[config.mk]
export PLATFORM = asap7
export DESIGN_NAME = traffic_light_monitor_flat
export DESIGN_NICKNAME = d
export VERILOG_FILES = /design/src/rtl/traffic_light_monitor_if.sv /design/src/rtl/traffic_light_monitor.sv /design/src/flat_wrapper.sv
export SDC_FILE = /design/constraint.sdc
export NUM_CORES = 1
export LEC_CHECK = 0
export BUFFER_PORTS_ARGS = -buffer_cell BUFx2_ASAP7_75t_R
export CELL_PAD_IN_SITES_DETAIL_PLACEMENT = 1
export CELL_PAD_IN_SITES_GLOBAL_PLACEMENT = 2
export CORE_ASPECT_RATIO = 1.2
export CORE_MARGIN = 2
export CORE_UTILIZATION = 39
export CORNER = WC
export CTS_BUF_LIST = BUFx8_ASAP7_75t_R
export DETAILED_ROUTE_END_ITERATION = 10
export PLACE_DENSITY = 0.9
export SETUP_SLACK_MARGIN = 30.0
export SKIP_CTS_REPAIR_TIMING = 1
export SYNTH_ARGS = -nofsm -noshare
export SYNTH_HDL_FRONTEND = slang
export SYNTH_SLANG_ARGS = --single-unit
export TNS_END_PERCENT = 20
[constraint.sdc]
# times in ps, capacitances in fF
create_clock -name clk_1hz -period 697 [get_ports clk_1hz]
set_input_delay 34.85 -clock clk_1hz [delete_from_list [all_inputs] [get_ports clk_1hz]]
set_output_delay 34.85 -clock clk_1hz [all_outputs]
set_load 3 [all_outputs]
[src/rtl/traffic_light_monitor_if.sv]
// Lamp inputs and monitor status, bundled for the traffic-light monitor.
// master: the lamp source/observer side; slave: the monitor itself.
interface traffic_light_monitor_if;
    logic       g_in;
    logic       y_in;
    logic       r_in;
    logic [1:0] phase;
    logic [5:0] dwell;
    logic       fault;
    logic [3:0] fault_code;
    logic [7:0] fault_cnt;
    logic [7:0] cycle_cnt;

    modport master (
        output g_in, y_in, r_in,
        input  phase, dwell, fault, fault_code, fault_cnt, cycle_cnt
    );

    modport slave (
        input  g_in, y_in, r_in,
        output phase, dwell, fault, fault_code, fault_cnt, cycle_cnt
    );
endinterface

[src/rtl/traffic_light_monitor.sv]
// Run-time checker for traffic-light lamp encoding, phase order and dwell time.
// Define TLM_FAULT_LATCH_EN to make fault/fault_code sticky until rst.
module traffic_light_monitor #(
    parameter int GREEN_TICKS  = 16,
    parameter int YELLOW_TICKS = 6,
    parameter int RED_TICKS    = 16,
    parameter int STUCK_MARGIN = 4
) (
    input  logic                    clk_1hz,
    input  logic                    rst,
    traffic_light_monitor_if.slave  bus
);
    // State encoding doubles as the phase output encoding.
    typedef enum logic [1:0] {
        S_GREEN  = 2'b00,
        S_YELLOW = 2'b01,
        S_RED    = 2'b10,
        S_SYNC   = 2'b11
    } state_t;

    state_t     state_q, state_d;
    logic [5:0] dwell_q, dwell_d;
    logic       partial_q, partial_d;
    logic       stuck_q, stuck_d;
    logic       clean_q, clean_d;
    logic       fault_q, fault_d;
    logic [3:0] code_q, code_d;
    logic [7:0] fault_cnt_q, fault_cnt_d;
    logic [7:0] cycle_cnt_q, cycle_cnt_d;

    logic [2:0] lamps;
    logic       onehot;
    state_t     samp;
    logic [5:0] dwell_inc;
    logic [3:0] code_now;
    logic       legal;
    logic       cycle_hit;

    function automatic int req_ticks(input state_t s);
        case (s)
            S_GREEN:  return GREEN_TICKS;
            S_YELLOW: return YELLOW_TICKS;
            S_RED:    return RED_TICKS;
            default:  return 0;
        endcase
    endfunction

    assign lamps     = {bus.g_in, bus.y_in, bus.r_in};
    assign onehot    = (lamps == 3'b100) || (lamps == 3'b010) || (lamps == 3'b001);
    assign dwell_inc = (dwell_q == 6'd63) ? 6'd63 : dwell_q + 6'd1;

    always_comb begin
        case (lamps)
            3'b100:  samp = S_GREEN;
            3'b010:  samp = S_YELLOW;
            3'b001:  samp = S_RED;
            default: samp = S_SYNC;
        endcase
    end

    always_comb begin
        state_d   = state_q;
        dwell_d   = dwell_q;
        partial_d = partial_q;
        stuck_d   = stuck_q;
        clean_d   = clean_q;
        code_now  = 4'b0000;
        legal     = 1'b0;
        cycle_hit = 1'b0;

        if (!onehot) begin
            code_now[0] = 1'b1;
            state_d     = S_SYNC;
            dwell_d     = 6'd0;
            partial_d   = 1'b1;
            stuck_d     = 1'b0;
            clean_d     = 1'b0;
        end else if (state_q == S_SYNC) begin
            state_d   = samp;
            dwell_d   = 6'd1;
            partial_d = 1'b1;
            stuck_d   = 1'b0;
            clean_d   = 1'b0;
        end else if (samp == state_q) begin
            dwell_d = dwell_inc;
            if (!stuck_q && (int'(dwell_inc) == req_ticks(state_q) + STUCK_MARGIN + 1)) begin
                code_now[3] = 1'b1;
                stuck_d     = 1'b1;
                clean_d     = 1'b0;
            end
        end else begin
            legal = ((state_q == S_GREEN)  && (samp == S_YELLOW)) ||
                    ((state_q == S_YELLOW) && (samp == S_RED))    ||
                    ((state_q == S_RED)    && (samp == S_GREEN));
            code_now[1] = !legal;
            code_now[2] = !partial_q && (int'(dwell_q) != req_ticks(state_q));
            cycle_hit   = clean_q && (state_q == S_RED) && (samp == S_GREEN) && (code_now == 4'b0000);
            state_d     = samp;
            dwell_d     = 6'd1;
            partial_d   = !legal;
            stuck_d     = 1'b0;
            // A legal green entry opens a fresh cycle window; the fault on this tick
            // belongs to the red phase that just ended.
            if (samp == S_GREEN) clean_d = legal;
            else                 clean_d = clean_q && (code_now == 4'b0000);
        end

        fault_cnt_d = ((|code_now) && (fault_cnt_q != 8'hFF)) ? fault_cnt_q + 8'd1 : fault_cnt_q;
        cycle_cnt_d = cycle_cnt_q + {7'd0, cycle_hit};

`ifdef TLM_FAULT_LATCH_EN
        code_d  = code_q | code_now;
        fault_d = fault_q | (|code_now);
`else
        code_d  = code_now;
        fault_d = |code_now;
`endif
    end

    always_ff @(posedge clk_1hz or posedge rst) begin
        if (rst) begin
            state_q     <= S_SYNC;
            dwell_q     <= 6'd0;
            partial_q   <= 1'b1;
            stuck_q     <= 1'b0;
            clean_q     <= 1'b0;
            fault_q     <= 1'b0;
            code_q      <= 4'b0000;
            fault_cnt_q <= 8'd0;
            cycle_cnt_q <= 8'd0;
        end else begin
            state_q     <= state_d;
            dwell_q     <= dwell_d;
            partial_q   <= partial_d;
            stuck_q     <= stuck_d;
            clean_q     <= clean_d;
            fault_q     <= fault_d;
            code_q      <= code_d;
            fault_cnt_q <= fault_cnt_d;
            cycle_cnt_q <= cycle_cnt_d;
        end
    end

    assign bus.phase      = state_q;
    assign bus.dwell      = dwell_q;
    assign bus.fault      = fault_q;
    assign bus.fault_code = code_q;
    assign bus.fault_cnt  = fault_cnt_q;
    assign bus.cycle_cnt  = cycle_cnt_q;
endmodule

[src/flat_wrapper.sv]
// flat-port wrapper written by rule: the top's interface ports become plain ports
module traffic_light_monitor_flat 
#(
    parameter int GREEN_TICKS  = 16,
    parameter int YELLOW_TICKS = 6,
    parameter int RED_TICKS    = 16,
    parameter int STUCK_MARGIN = 4
)
  (clk_1hz, rst, bus_g_in, bus_y_in, bus_r_in, bus_phase, bus_dwell, bus_fault, bus_fault_code, bus_fault_cnt, bus_cycle_cnt);
  traffic_light_monitor_if bus_i ();
  input  logic clk_1hz;
  input  logic rst;
  input wire logic [$bits(bus_i.g_in)-1:0] bus_g_in;
  input wire logic [$bits(bus_i.y_in)-1:0] bus_y_in;
  input wire logic [$bits(bus_i.r_in)-1:0] bus_r_in;
  output wire logic [$bits(bus_i.phase)-1:0] bus_phase;
  output wire logic [$bits(bus_i.dwell)-1:0] bus_dwell;
  output wire logic [$bits(bus_i.fault)-1:0] bus_fault;
  output wire logic [$bits(bus_i.fault_code)-1:0] bus_fault_code;
  output wire logic [$bits(bus_i.fault_cnt)-1:0] bus_fault_cnt;
  output wire logic [$bits(bus_i.cycle_cnt)-1:0] bus_cycle_cnt;
  assign bus_i.g_in = bus_g_in;
  assign bus_i.y_in = bus_y_in;
  assign bus_i.r_in = bus_r_in;
  assign bus_phase = bus_i.phase;
  assign bus_dwell = bus_i.dwell;
  assign bus_fault = bus_i.fault;
  assign bus_fault_code = bus_i.fault_code;
  assign bus_fault_cnt = bus_i.fault_cnt;
  assign bus_cycle_cnt = bus_i.cycle_cnt;
  traffic_light_monitor #(.GREEN_TICKS(GREEN_TICKS), .YELLOW_TICKS(YELLOW_TICKS), .RED_TICKS(RED_TICKS), .STUCK_MARGIN(STUCK_MARGIN)) u_core (.clk_1hz(clk_1hz), .rst(rst), .bus(bus_i));
endmodule
==> flow_summary_export.csv, run 1 <==
group,metric,value,unit
run_status,status,"finished, final reports clean",
sta,whs,23.9,ps
setup_path,critPathLaunch,"u_core.bus.phase[0]",
floorplanning,core,67.8,um2
sta,fin_crit,576,ps
route,highest_layer,"M5",
power_and_ir_drop,p_leak,321,nW
route,viasPerCell,5.81,
setup_path,r2r_start,"u_core.bus.phase[0]",
sta,report.final.hold_viol_count,0,
clocking,clock_latency,67,ps
synthesis,yosys_warnings,1,
sta,setup_violations,0,
clocking,cts_root_buffer,"BUFx8",
finish,n_fill_cell,465,
synthesis,ys_seq_area_share,43.7,%
sta,slew_violations,0,
finish,final_cell_mix,"INVx1 (33), BUFx2 (33), DFFASRHQNx1 (32), TIEHIx1 (32), AND3x1 (10)",
global_route,grt_use_total,4.43,%
floorplanning,dieArea,155,um2
floorplanning,die_h,13.2,um
finish,area_growth,19.0,%
power_and_ir_drop,sw_frac_of_total,35.5,%
floorplanning,die_w,11.7,um
synthesis,syn_area,27.8,um2
route,wl_m4,42,um
route,wl_per_cell,1.70,um
sta,relSlewSlack,31.1,%
hold_path,hold_path_class,"in -> reg",
sta,setup_tns,0,ps
floorplanning,start_util,40.9,%
global_route,grt_max_degree,33,
global_route,grt_overflow,0,
sta,fin_crit_sh,82.7,%
setup_path,path_max_fanout,11,
synthesis,ys_types,35,
finish,layout-drive-gt1-share,31.2,%
clocking,cts_made_buffers,5,
flow_run,maxCapViolations,0,
finish,stdcell_count,319,
setup_path,crit_slowest_cell,"DFFASRHQNx1",
route,ant_nets,0,
setup_path,crit_type,"reg -> reg",
power_and_ir_drop,ir_worst_vdd,0.778,mV
power_and_ir_drop,combPwrFrac,30.5,%
route,drc,0,
setup_path,setup.worst_path.end_class,"register",
synthesis,syn_inst,195,
floorplanning,io_pins,34,
route,wl_m2,207,um
sta,worst_slew_pin_slew,220,ps
hold_path,min-delay-start,"bus_y_in",
power_and_ir_drop,p_sw,0.0000416,W
place,place_congestion,0.564,
global_route,grt_pass1_vias,1784,
route,drt_pass1_iterations,4,
route,drt-total-wl,543,um
power_and_ir_drop,clockPowerShare,30.3,%
floorplanning,rows,33,
setup_path,cp_data_arrival_time,612,ps
power_and_ir_drop,p_int,0.0000753,W
sta,fmax,1740,MHz
place,placed_cells,311,
finish,fin_util,48.7,%
clocking,cts_max_level,2,
clocking,clk_path_buf_depth,2,
clocking,clk_pin_slew,21,ps
synthesis,synth_top_cell_by_area,"DFFASRHQNx1",
setup_path,path_buf_inv,1,
global_route,grt_pass1_wl,900,um
sta,grt_setup_unrepaired,"no",
setup_path,crit_chain,"INVx2 > AND5x1 > OR3x2 > AND4x2 > OR3x1 > AND4x1 > XNOR2x1",
synthesis,synth_top_area_share,43.7,%
synthesis,synth_area_per_cell,0.142,um2
power_and_ir_drop,power_density,3550,nW/um2
setup_path,critPathMaxStageDelay,136,ps
finish,num-nets-final,257,
setup_path,required,732,ps
route,dr_total_vias,1853,
route,drt-initial-drc-count,106,
synthesis,synth_seq_cells,32,
clocking,cts.sinks,32,
clocking,cts_tree,"done",
setup_path,cp_top_family,"simple AND/OR/NAND/NOR gates",
place,dp_hpwl,423,um
place,port_buffers,33,
power_and_ir_drop,pwr-share-seq,39.2,%
setup_path,startpoint_type,"register",
finish,diodes,0,
sta,skew,2.94,ps
synthesis,synth_area_leaders,"DFFASRHQNx1 (44%), INVx1 (5.2%), AOI21x1 (3.8%)",
route,m3_length,278,um
worst reg2reg max path, stage by stage (launching register included):
cell	delay, ps
DFFASRHQNx1	136
INVx2	59
AND5x1	77
OR3x2	47
AND4x2	59
OR3x1	66
AND4x1	67
XNOR2x1	35
cells by family (layout without fill, tap and decap cells):
| kind of cell | after synthesis | in the layout | share of synthesized area (%) |
|---|---|---|---|
| xor gates and xnor gates | 15 | 15 | 8.93 |
| DFF | 32 | 32 | 43.7 |
| other | 1 | 32 | 0.158 |
| and+or+nand+nor | 66 | 66 | 23.3 |
| buffers and inverters | 52 | 79 | 11.6 |
| AOI/OAI and AO/OA | 29 | 29 | 12.3 |
cells in the mapped netlist:
cell         number
INVx1            33
DFFASRHQNx1      32
AND3x1           10
AOI21x1           9
AND4x1            7
NOR2x1            7
OA211x2           7
OR4x1             7
AND2x2            6
OR3x1             6
XNOR2x2           6
AND5x1            5
BUFx4f            5
INVx2             5
NAND2x1           5
OR2x2             5
XNOR2x1           5
BUFx2             4
XOR2x2            4
AO21x1            3
BUFx6f            3
OAI21x1           3
AOI211x1          2
BUFx3             2
NOR3x1            2
OA21x2            2
OR5x1             2
AND3x2            1
AND4x2            1
AO221x1           1
AO22x1            1
AO32x1            1
NAND3x1           1
OR3x2             1
TIEHIx1           1
power by group through the flow:
stage	Clock [W]	Sequential (W)	Combinational, W
floorplan	0	0.0000453	0.0000300
global placement	0	0.0000466	0.0000358
detailed placement	0	0.0000468	0.0000362
CTS	0.0000363	0.0000460	0.0000363
global route	0.0000380	0.0000466	0.0000381
finish	0.0000355	0.0000459	0.0000358
state kept, by name (all words and copies together), names as in the netlist:
signal                 cells
u_core.bus.cycle_cnt       8
u_core.bus.dwell           6
u_core.bus.fault           1
u_core.bus.fault_cnt       8
u_core.bus.fault_code      4
u_core.bus.phase           2
u_core.clean_q             1
u_core.partial_q           1
u_core.stuck_q             1
cell type report:
cell class | instances | area [um2] | area share [%]
clock buffer | 5 | 0.875 | 2.65
clock inverter | 3 | 0.175 | 0.530
inverter | 38 | 1.75 | 5.30
multi-input combinational | 110 | 12.4 | 37.4
sequential | 32 | 12.1 | 36.7
tap | 66 | 1.92 | 5.83
tie | 32 | 1.40 | 4.24
timing repair buffer | 33 | 2.41 | 7.28
metrics by stage:
step                      setup WS (ps)  power [W]  cell area [um2]
after floorplan                     177  0.0000753             29.1
after global routing                103   0.000123             33.0
final                               121   0.000117             33.0
after detailed placement            123  0.0000830             32.0
after global placement              131  0.0000824             32.0
after CTS                           123   0.000119             33.0
routing by layer:
layer  track usage, %  vias to the layer above
M3               8.85                       75
M1                  -                      723
M5               1.45                        0
M2               9.27                     1034
M7                  0                        -
M4               2.04                       21
M6                  0                        0
worst paths after layout:
| check | cells past startpoint | to | slack (ps) |
|---|---|---|---|
| min in group asynchronous | 2 | u_core.bus.fault | 26 |
| min | 3 | u_core.bus.phase[0] | 24 |
| max | 7 | u_core.bus.fault_cnt[5] | 121 |
| max in group asynchronous | 2 | u_core.bus.phase[0] | 573 |
| min reg2reg | 1 | u_core.partial_q | 85 |
| max reg2reg | 7 | u_core.bus.fault_cnt[5] | 121 |
Note: power is estimated with default switching activity, not from simulation.
==> run 2, diff against run 1 <==
Settings changed: CORE_UTILIZATION 39 to 35, PLACE_DENSITY 0.9 to 0.86.
Clock period 697 ps to 530 ps, I/O delays scaled along.
==> flow_summary_export.csv, run 2 (synthesis results as in run 1) <==
group,metric,value,unit
run_status,status,"finished, final reports clean",
finish,fin_util,46.3,%
clocking,cts_tree,"done",
route,wl_per_cell,1.63,um
finish,layout-drive-gt1-share,38.2,%
route,drc,0,
sta,slew_violations,0,
setup_path,crit_chain,"XOR2x2 > AND4x1 > OA21x2 > OA211x2 > NAND3x2 > OR5x1 > XNOR2x2",
floorplanning,io_pins,34,
route,dr_total_vias,1937,
floorplanning,core,76.0,um2
global_route,grt_overflow,0,
setup_path,critPathLaunch,"u_core.bus.phase[0]",
sta,relSlewSlack,30.3,%
setup_path,crit_type,"reg -> reg",
setup_path,path_max_fanout,5,
clocking,cts.sinks,32,
hold_path,hold_path_class,"in -> reg",
setup_path,cp_data_arrival_time,543,ps
floorplanning,start_util,36.5,%
sta,setup_violations,0,
setup_path,path_buf_inv,0,
sta,fin_crit_sh,95.3,%
power_and_ir_drop,p_leak,365,nW
place,port_buffers,33,
sta,skew,3.38,ps
finish,final_common_cell,"BUFx2",
place,dp_hpwl,440,um
floorplanning,die_h,13.8,um
setup_path,setup.worst_path.end_class,"register",
finish,final_cell_mix,"BUFx2 (45), DFFASRHQNx1 (32), TIEHIx1 (32), INVx1 (31), AND3x1 (10)",
finish,area_growth,26.8,%
route,drt-initial-drc-count,65,
flow_run,maxCapViolations,0,
route,drt-total-wl,557,um
sta,report.final.hold_viol_count,0,
setup_path,crit_slowest_cell,"DFFASRHQNx1",
setup_path,startpoint_type,"register",
clocking,clock_latency,67,ps
clocking,clk_path_buf_depth,2,
sta,fmax,1980,MHz
hold_path,min-delay-start,"bus_r_in",
global_route,grt_pass1_vias,1799,
setup_path,cp_top_family,"simple AND/OR/NAND/NOR gates",
floorplanning,dieArea,167,um2
sta,worst_slew_pin_slew,223,ps
setup_path,r2r_start,"u_core.bus.phase[0]",
power_and_ir_drop,power_density,4550,nW/um2
global_route,grt_use_total,4.10,%
clocking,cts_made_buffers,5,
finish,diodes,0,
sta,grt_setup_unrepaired,"yes",
sta,setup_tns,0,ps
place,place_congestion,0.533,
clocking,cts_max_level,2,
clocking,cts_root_buffer,"BUFx8",
route,drt_pass1_iterations,2,
floorplanning,die_w,12.1,um
clocking,clk_pin_slew,21,ps
sta,fin_crit,505,ps
power_and_ir_drop,ir_worst_vdd,1.13,mV
global_route,grt_pass1_wl,909,um
global_route,grt_max_degree,33,
setup_path,critPathMaxStageDelay,118,ps
setup_path,required,567,ps
finish,num-nets-final,276,
route,viasPerCell,5.66,
route,ant_nets,0,
floorplanning,rows,35,
## run 2: changes by cell type in the layout (fill, tap and decap cells not counted), moves of 2 or more
cell | previous run | this run
INVx2 | 7 | 9
BUFx2 | 33 | 45
INVx1 | 33 | 31
BUFx3 | 0 | 6
## run 2: worst reg2reg max path, stage delays in order (launching register included)
cell and delay (ps):
DFFASRHQNx1 118, XOR2x2 63, AND4x1 46, OA21x2 39, OA211x2 58, NAND3x2 28
OR5x1 78, XNOR2x2 46
## run 2: layout make-up
class | instances | area [um2]
clock buffers | 6 | 1.05
clock inverters | 2 | 0.117
fillers | 510 | 40.8
inverters | 38 | 1.76
multi-input cells | 110 | 12.8
flip-flops and latches | 32 | 12.1
well taps | 70 | 2.04
tie cells | 32 | 1.40
repair buffers | 52 | 3.95
## run 2: power breakdown
group	leakage, nW	internal [W]	switching, W	total (W)
Combinational	269	0.0000220	0.0000275	0.0000498
Sequential	74.3	0.0000522	0.00000736	0.0000597
Clock	21.2	0.0000307	0.0000200	0.0000508
Total	365	0.000105	0.0000549	0.000160
## run 2: per-layer routing
layer / vias up / GRT usage (%) / wire length [um]
M1: 759 / - / -
M2: 1088 / 8.49 / 221
M3: 74 / 8.30 / 275
M4: 16 / 1.75 / 43
M5: 0 / 1.48 / 16
M6: 0 / 0 / 0
M7: - / 0 / 0
## run 2: stage by stage
stage	setup WS [ps]	power [W]	instances	area, um2	hold slack (ps)
after floorplan	24.8	0.0000991	226	29.5	69.0
after global placement	6.89	0.000110	327	33.4	84.4
after detailed placement	7.88	0.000110	327	33.4	85.3
after CTS	6.55	0.000161	335	34.6	16.1
after global routing	13.1	0.000167	342	35.2	18.5
final	24.8	0.000160	342	35.2	17.9
## run 2: path summary, 6_finish.rpt
path	endpoint	slack [ps]	cells past startpoint
min in group asynchronous	u_core.bus.fault_cnt[1]	19	2
worst max-delay path	u_core.bus.cycle_cnt[7]	25	7
worst min register to register	u_core.stuck_q	85	1
worst min-delay path	u_core.bus.phase[1]	18	3
max in group asynchronous	u_core.bus.phase[0]	412	2
worst max register to register	u_core.bus.cycle_cnt[7]	25	7
==> run 3, diff against run 2 <==
Settings changed: ABC_AREA set to 1, CORE_UTILIZATION 35 to 36, PLACE_DENSITY 0.86 to 0.87, SETUP_SLACK_MARGIN 30.0 to not set.
==> flow_summary_export.csv, run 3 <==
group,metric,value,unit
place,dp_slack,26.4,ps
floorplanning,die_h,14.2,um
hold_path,hold_path_class,"in -> async",
sta,relSlewSlack,53.1,%
finish,final_common_cell,"INVx1",
synthesis,synth_top_cell_by_area,"DFFASRHQNx1",
global_route,grt_pass1_wl,968,um
synthesis,async_reset_ff_share,100,%
sta,grt_setup_unrepaired,"no",
place,place_congestion,0.542,
finish,multiInputGateArea,16.4,um2
finish,num-nets-final,305,
power_and_ir_drop,p_leak,391,nW
sta,whs,-3.93,ps
synthesis,synth_area_per_cell,0.139,um2
setup_path,cp_data_arrival_time,541,ps
sta,skew,2.82,ps
power_and_ir_drop,p_int,0.000114,W
sta,worst_slew_pin_slew,150,ps
synthesis,yosys-top-cells-count,"INVx1 (46), DFFASRHQNx1 (32), AOI21x1 (18), NAND2x1 (17), XOR2x2 (15)",
finish,area_growth,23.5,%
clocking,cts_root_buffer,"BUFx8",
route,drt_pass1_iterations,2,
run_status,status,"complete, but fails checks",
setup_path,crit_type,"reg -> reg",
synthesis,synth_seq_cells,32,
power_and_ir_drop,total_power,0.000183,W
floorplanning,io_pins,34,
power_and_ir_drop,clockPowerShare,27.8,%
synthesis,yosys_warnings,1,
power_and_ir_drop,power_density,4720,nW/um2
clocking,clk_path_buf_depth,2,
synthesis,synth_area_leaders,"DFFASRHQNx1 (39%), XOR2x2 (7.7%), AOI21x1 (6.7%)",
floorplanning,rows,37,
sta,fin_crit_sh,95.0,%
setup_path,required,567,ps
route,dr_total_vias,1910,
floorplanning,start_util,37.3,%
flow_run,maxCapViolations,0,
floorplanning,dieArea,178,um2
setup_path,setup.worst_path.end_class,"register",
finish,diodes,0,
floorplanning,die_w,12.5,um
synthesis,ys_types,26,
global_route,grt_overflow,0,
synthesis,synth.most_common_cell,"INVx1",
synthesis,synth_ff_type,"DFFASRHQNx1",
floorplanning,core,84.2,um2
synthesis,synth_top_area_share,38.7,%
sta,fin_ws,26.4,ps
power_and_ir_drop,sw_frac_of_total,37.5,%
synthesis,ys_seq_area_share,38.7,%
run_status,violations,"hold timing",
clocking,cts_max_level,2,
route,viasPerCell,5.09,
synthesis,syn_area,31.4,um2
finish,layout.area.seq,12.1,um2
route,wl_per_cell,1.55,um
global_route,grt_use_total,4.30,%
place,dp_hpwl,499,um
finish,n_fill_cell,573,
sta,setup_violations,0,
finish,layout-drive-gt1-share,36.2,%
global_route,grt_max_degree,22,
setup_path,path_max_fanout,5,
route,m3_length,300,um
route,wl_m4,37,um
synthesis,syn_inst,225,
sta,report.final.hold_viol_count,17,
power_and_ir_drop,pwr-share-seq,34.0,%
route,drt-initial-drc-count,61,
clocking,cts_tree,"done",
setup_path,reg2reg_setup_slack,26,ps
route,wl_m2,232,um
sta,setup_tns,0,ps
sta,fin_crit,504,ps
power_and_ir_drop,p_sw,0.0000686,W
route,drt-total-wl,583,um
finish,final_cell_mix,"INVx1 (45), BUFx2 (39), DFFASRHQNx1 (32), TIEHIx1 (32), AOI21x1 (18)",
clocking,clock_latency,66,ps
power_and_ir_drop,combPwrFrac,38.2,%
sta,fmax,1990,MHz
finish,fin_util,46.0,%
clocking,clk_pin_slew,21,ps
sta,slew_violations,0,
clocking,cts.sinks,32,
place,port_buffers,33,
power_and_ir_drop,ir_worst_vdd,1.42,mV
global_route,grt_pass1_vias,1927,
setup_path,startpoint_type,"register",
route,drc,0,
clocking,cts_made_buffers,5,
route,ant_nets,0,
run 3: changes by cell type in the layout (fill, tap and decap cells not counted), moves of 7 or more:
cell	before	now
NAND2x1	5	17
NAND2x2	0	8
AOI21x1	9	18
INVx1	31	45
NOR2x2	0	9
OR4x1	7	0
OA211x2	7	0
XOR2x2	4	15
run 3: power by group through the flow:
stage	Sequential [W]	Clock, W	Combinational, W
after floorplan	0.0000620	0	0.0000563
final	0.0000622	0.0000509	0.0000699
after global placement	0.0000630	0	0.0000708
after CTS	0.0000623	0.0000519	0.0000714
after global routing	0.0000630	0.0000535	0.0000748
after detailed placement	0.0000633	0	0.0000712
run 3: path summary, 6_finish.rpt:
path / to / cells after the start / startpoint
setup reg to reg: u_core.bus.fault_cnt[4] / 11 / u_core.bus.dwell[1]
max in group asynchronous: u_core.bus.fault_cnt[2] / 3 / rst
setup / recovery: u_core.bus.fault_cnt[4] / 11 / u_core.bus.dwell[1]
hold reg to reg: u_core.bus.fault_cnt[6] / 1 / u_core.bus.fault_cnt[6]
hold / removal: u_core.bus.cycle_cnt[2] / 2 / rst
min in group clk_1hz: u_core.bus.phase[0] / 4 / bus_r_in
run 3: area by class of cell:
| class | count | area share [%] |
|---|---|---|
| clock buffers | 6 | 2.71 |
| clock inverters | 2 | 0.301 |
| inverters | 56 | 6.81 |
| multi-input cells | 134 | 42.3 |
| flip-flops and latches | 32 | 31.3 |
| well taps | 74 | 5.57 |
| tie cells | 32 | 3.61 |
| repair buffers | 39 | 7.34 |
run 3: stage by stage:
step	instances	area, um2
2_1_floorplan	256	32.7
3_3_place_gp	367	37.6
3_5_place_dp	367	37.6
4_1_cts	375	38.7
5_1_grt	375	38.7
6_report	375	38.7
run 3: cell families after synthesis:
logic type	share of synthesized area, %
DFF	38.7
buffers and inverters	8.92
and+or+nand+nor	32.0
AOI/OAI and AO/OA	11.5
other	0.139
xor gates and xnor gates	8.74
run 3: per-layer routing:
layer  global-route usage, %  share of wire (%)  up-vias
M2                      9.03                 40     1038
M3                      8.96                 51       66
M1                         -                  -      789
M5                      1.13                2.2        0
M7                         0                  0        -
M4                      1.78                6.3       17
M6                         0                  0        0
run 3: critical path, cell delays in order, from the launching register on:
cell and delay, ps:
DFFASRHQNx1 116, NOR2x2 52, NAND2x2 45, OAI21x1 33, AND2x4 40, NAND2x2 20
INVx2 13, OAI21x1 35, NOR2x2 36, OAI21x1 35, INVx1 28, NOR2x2 17
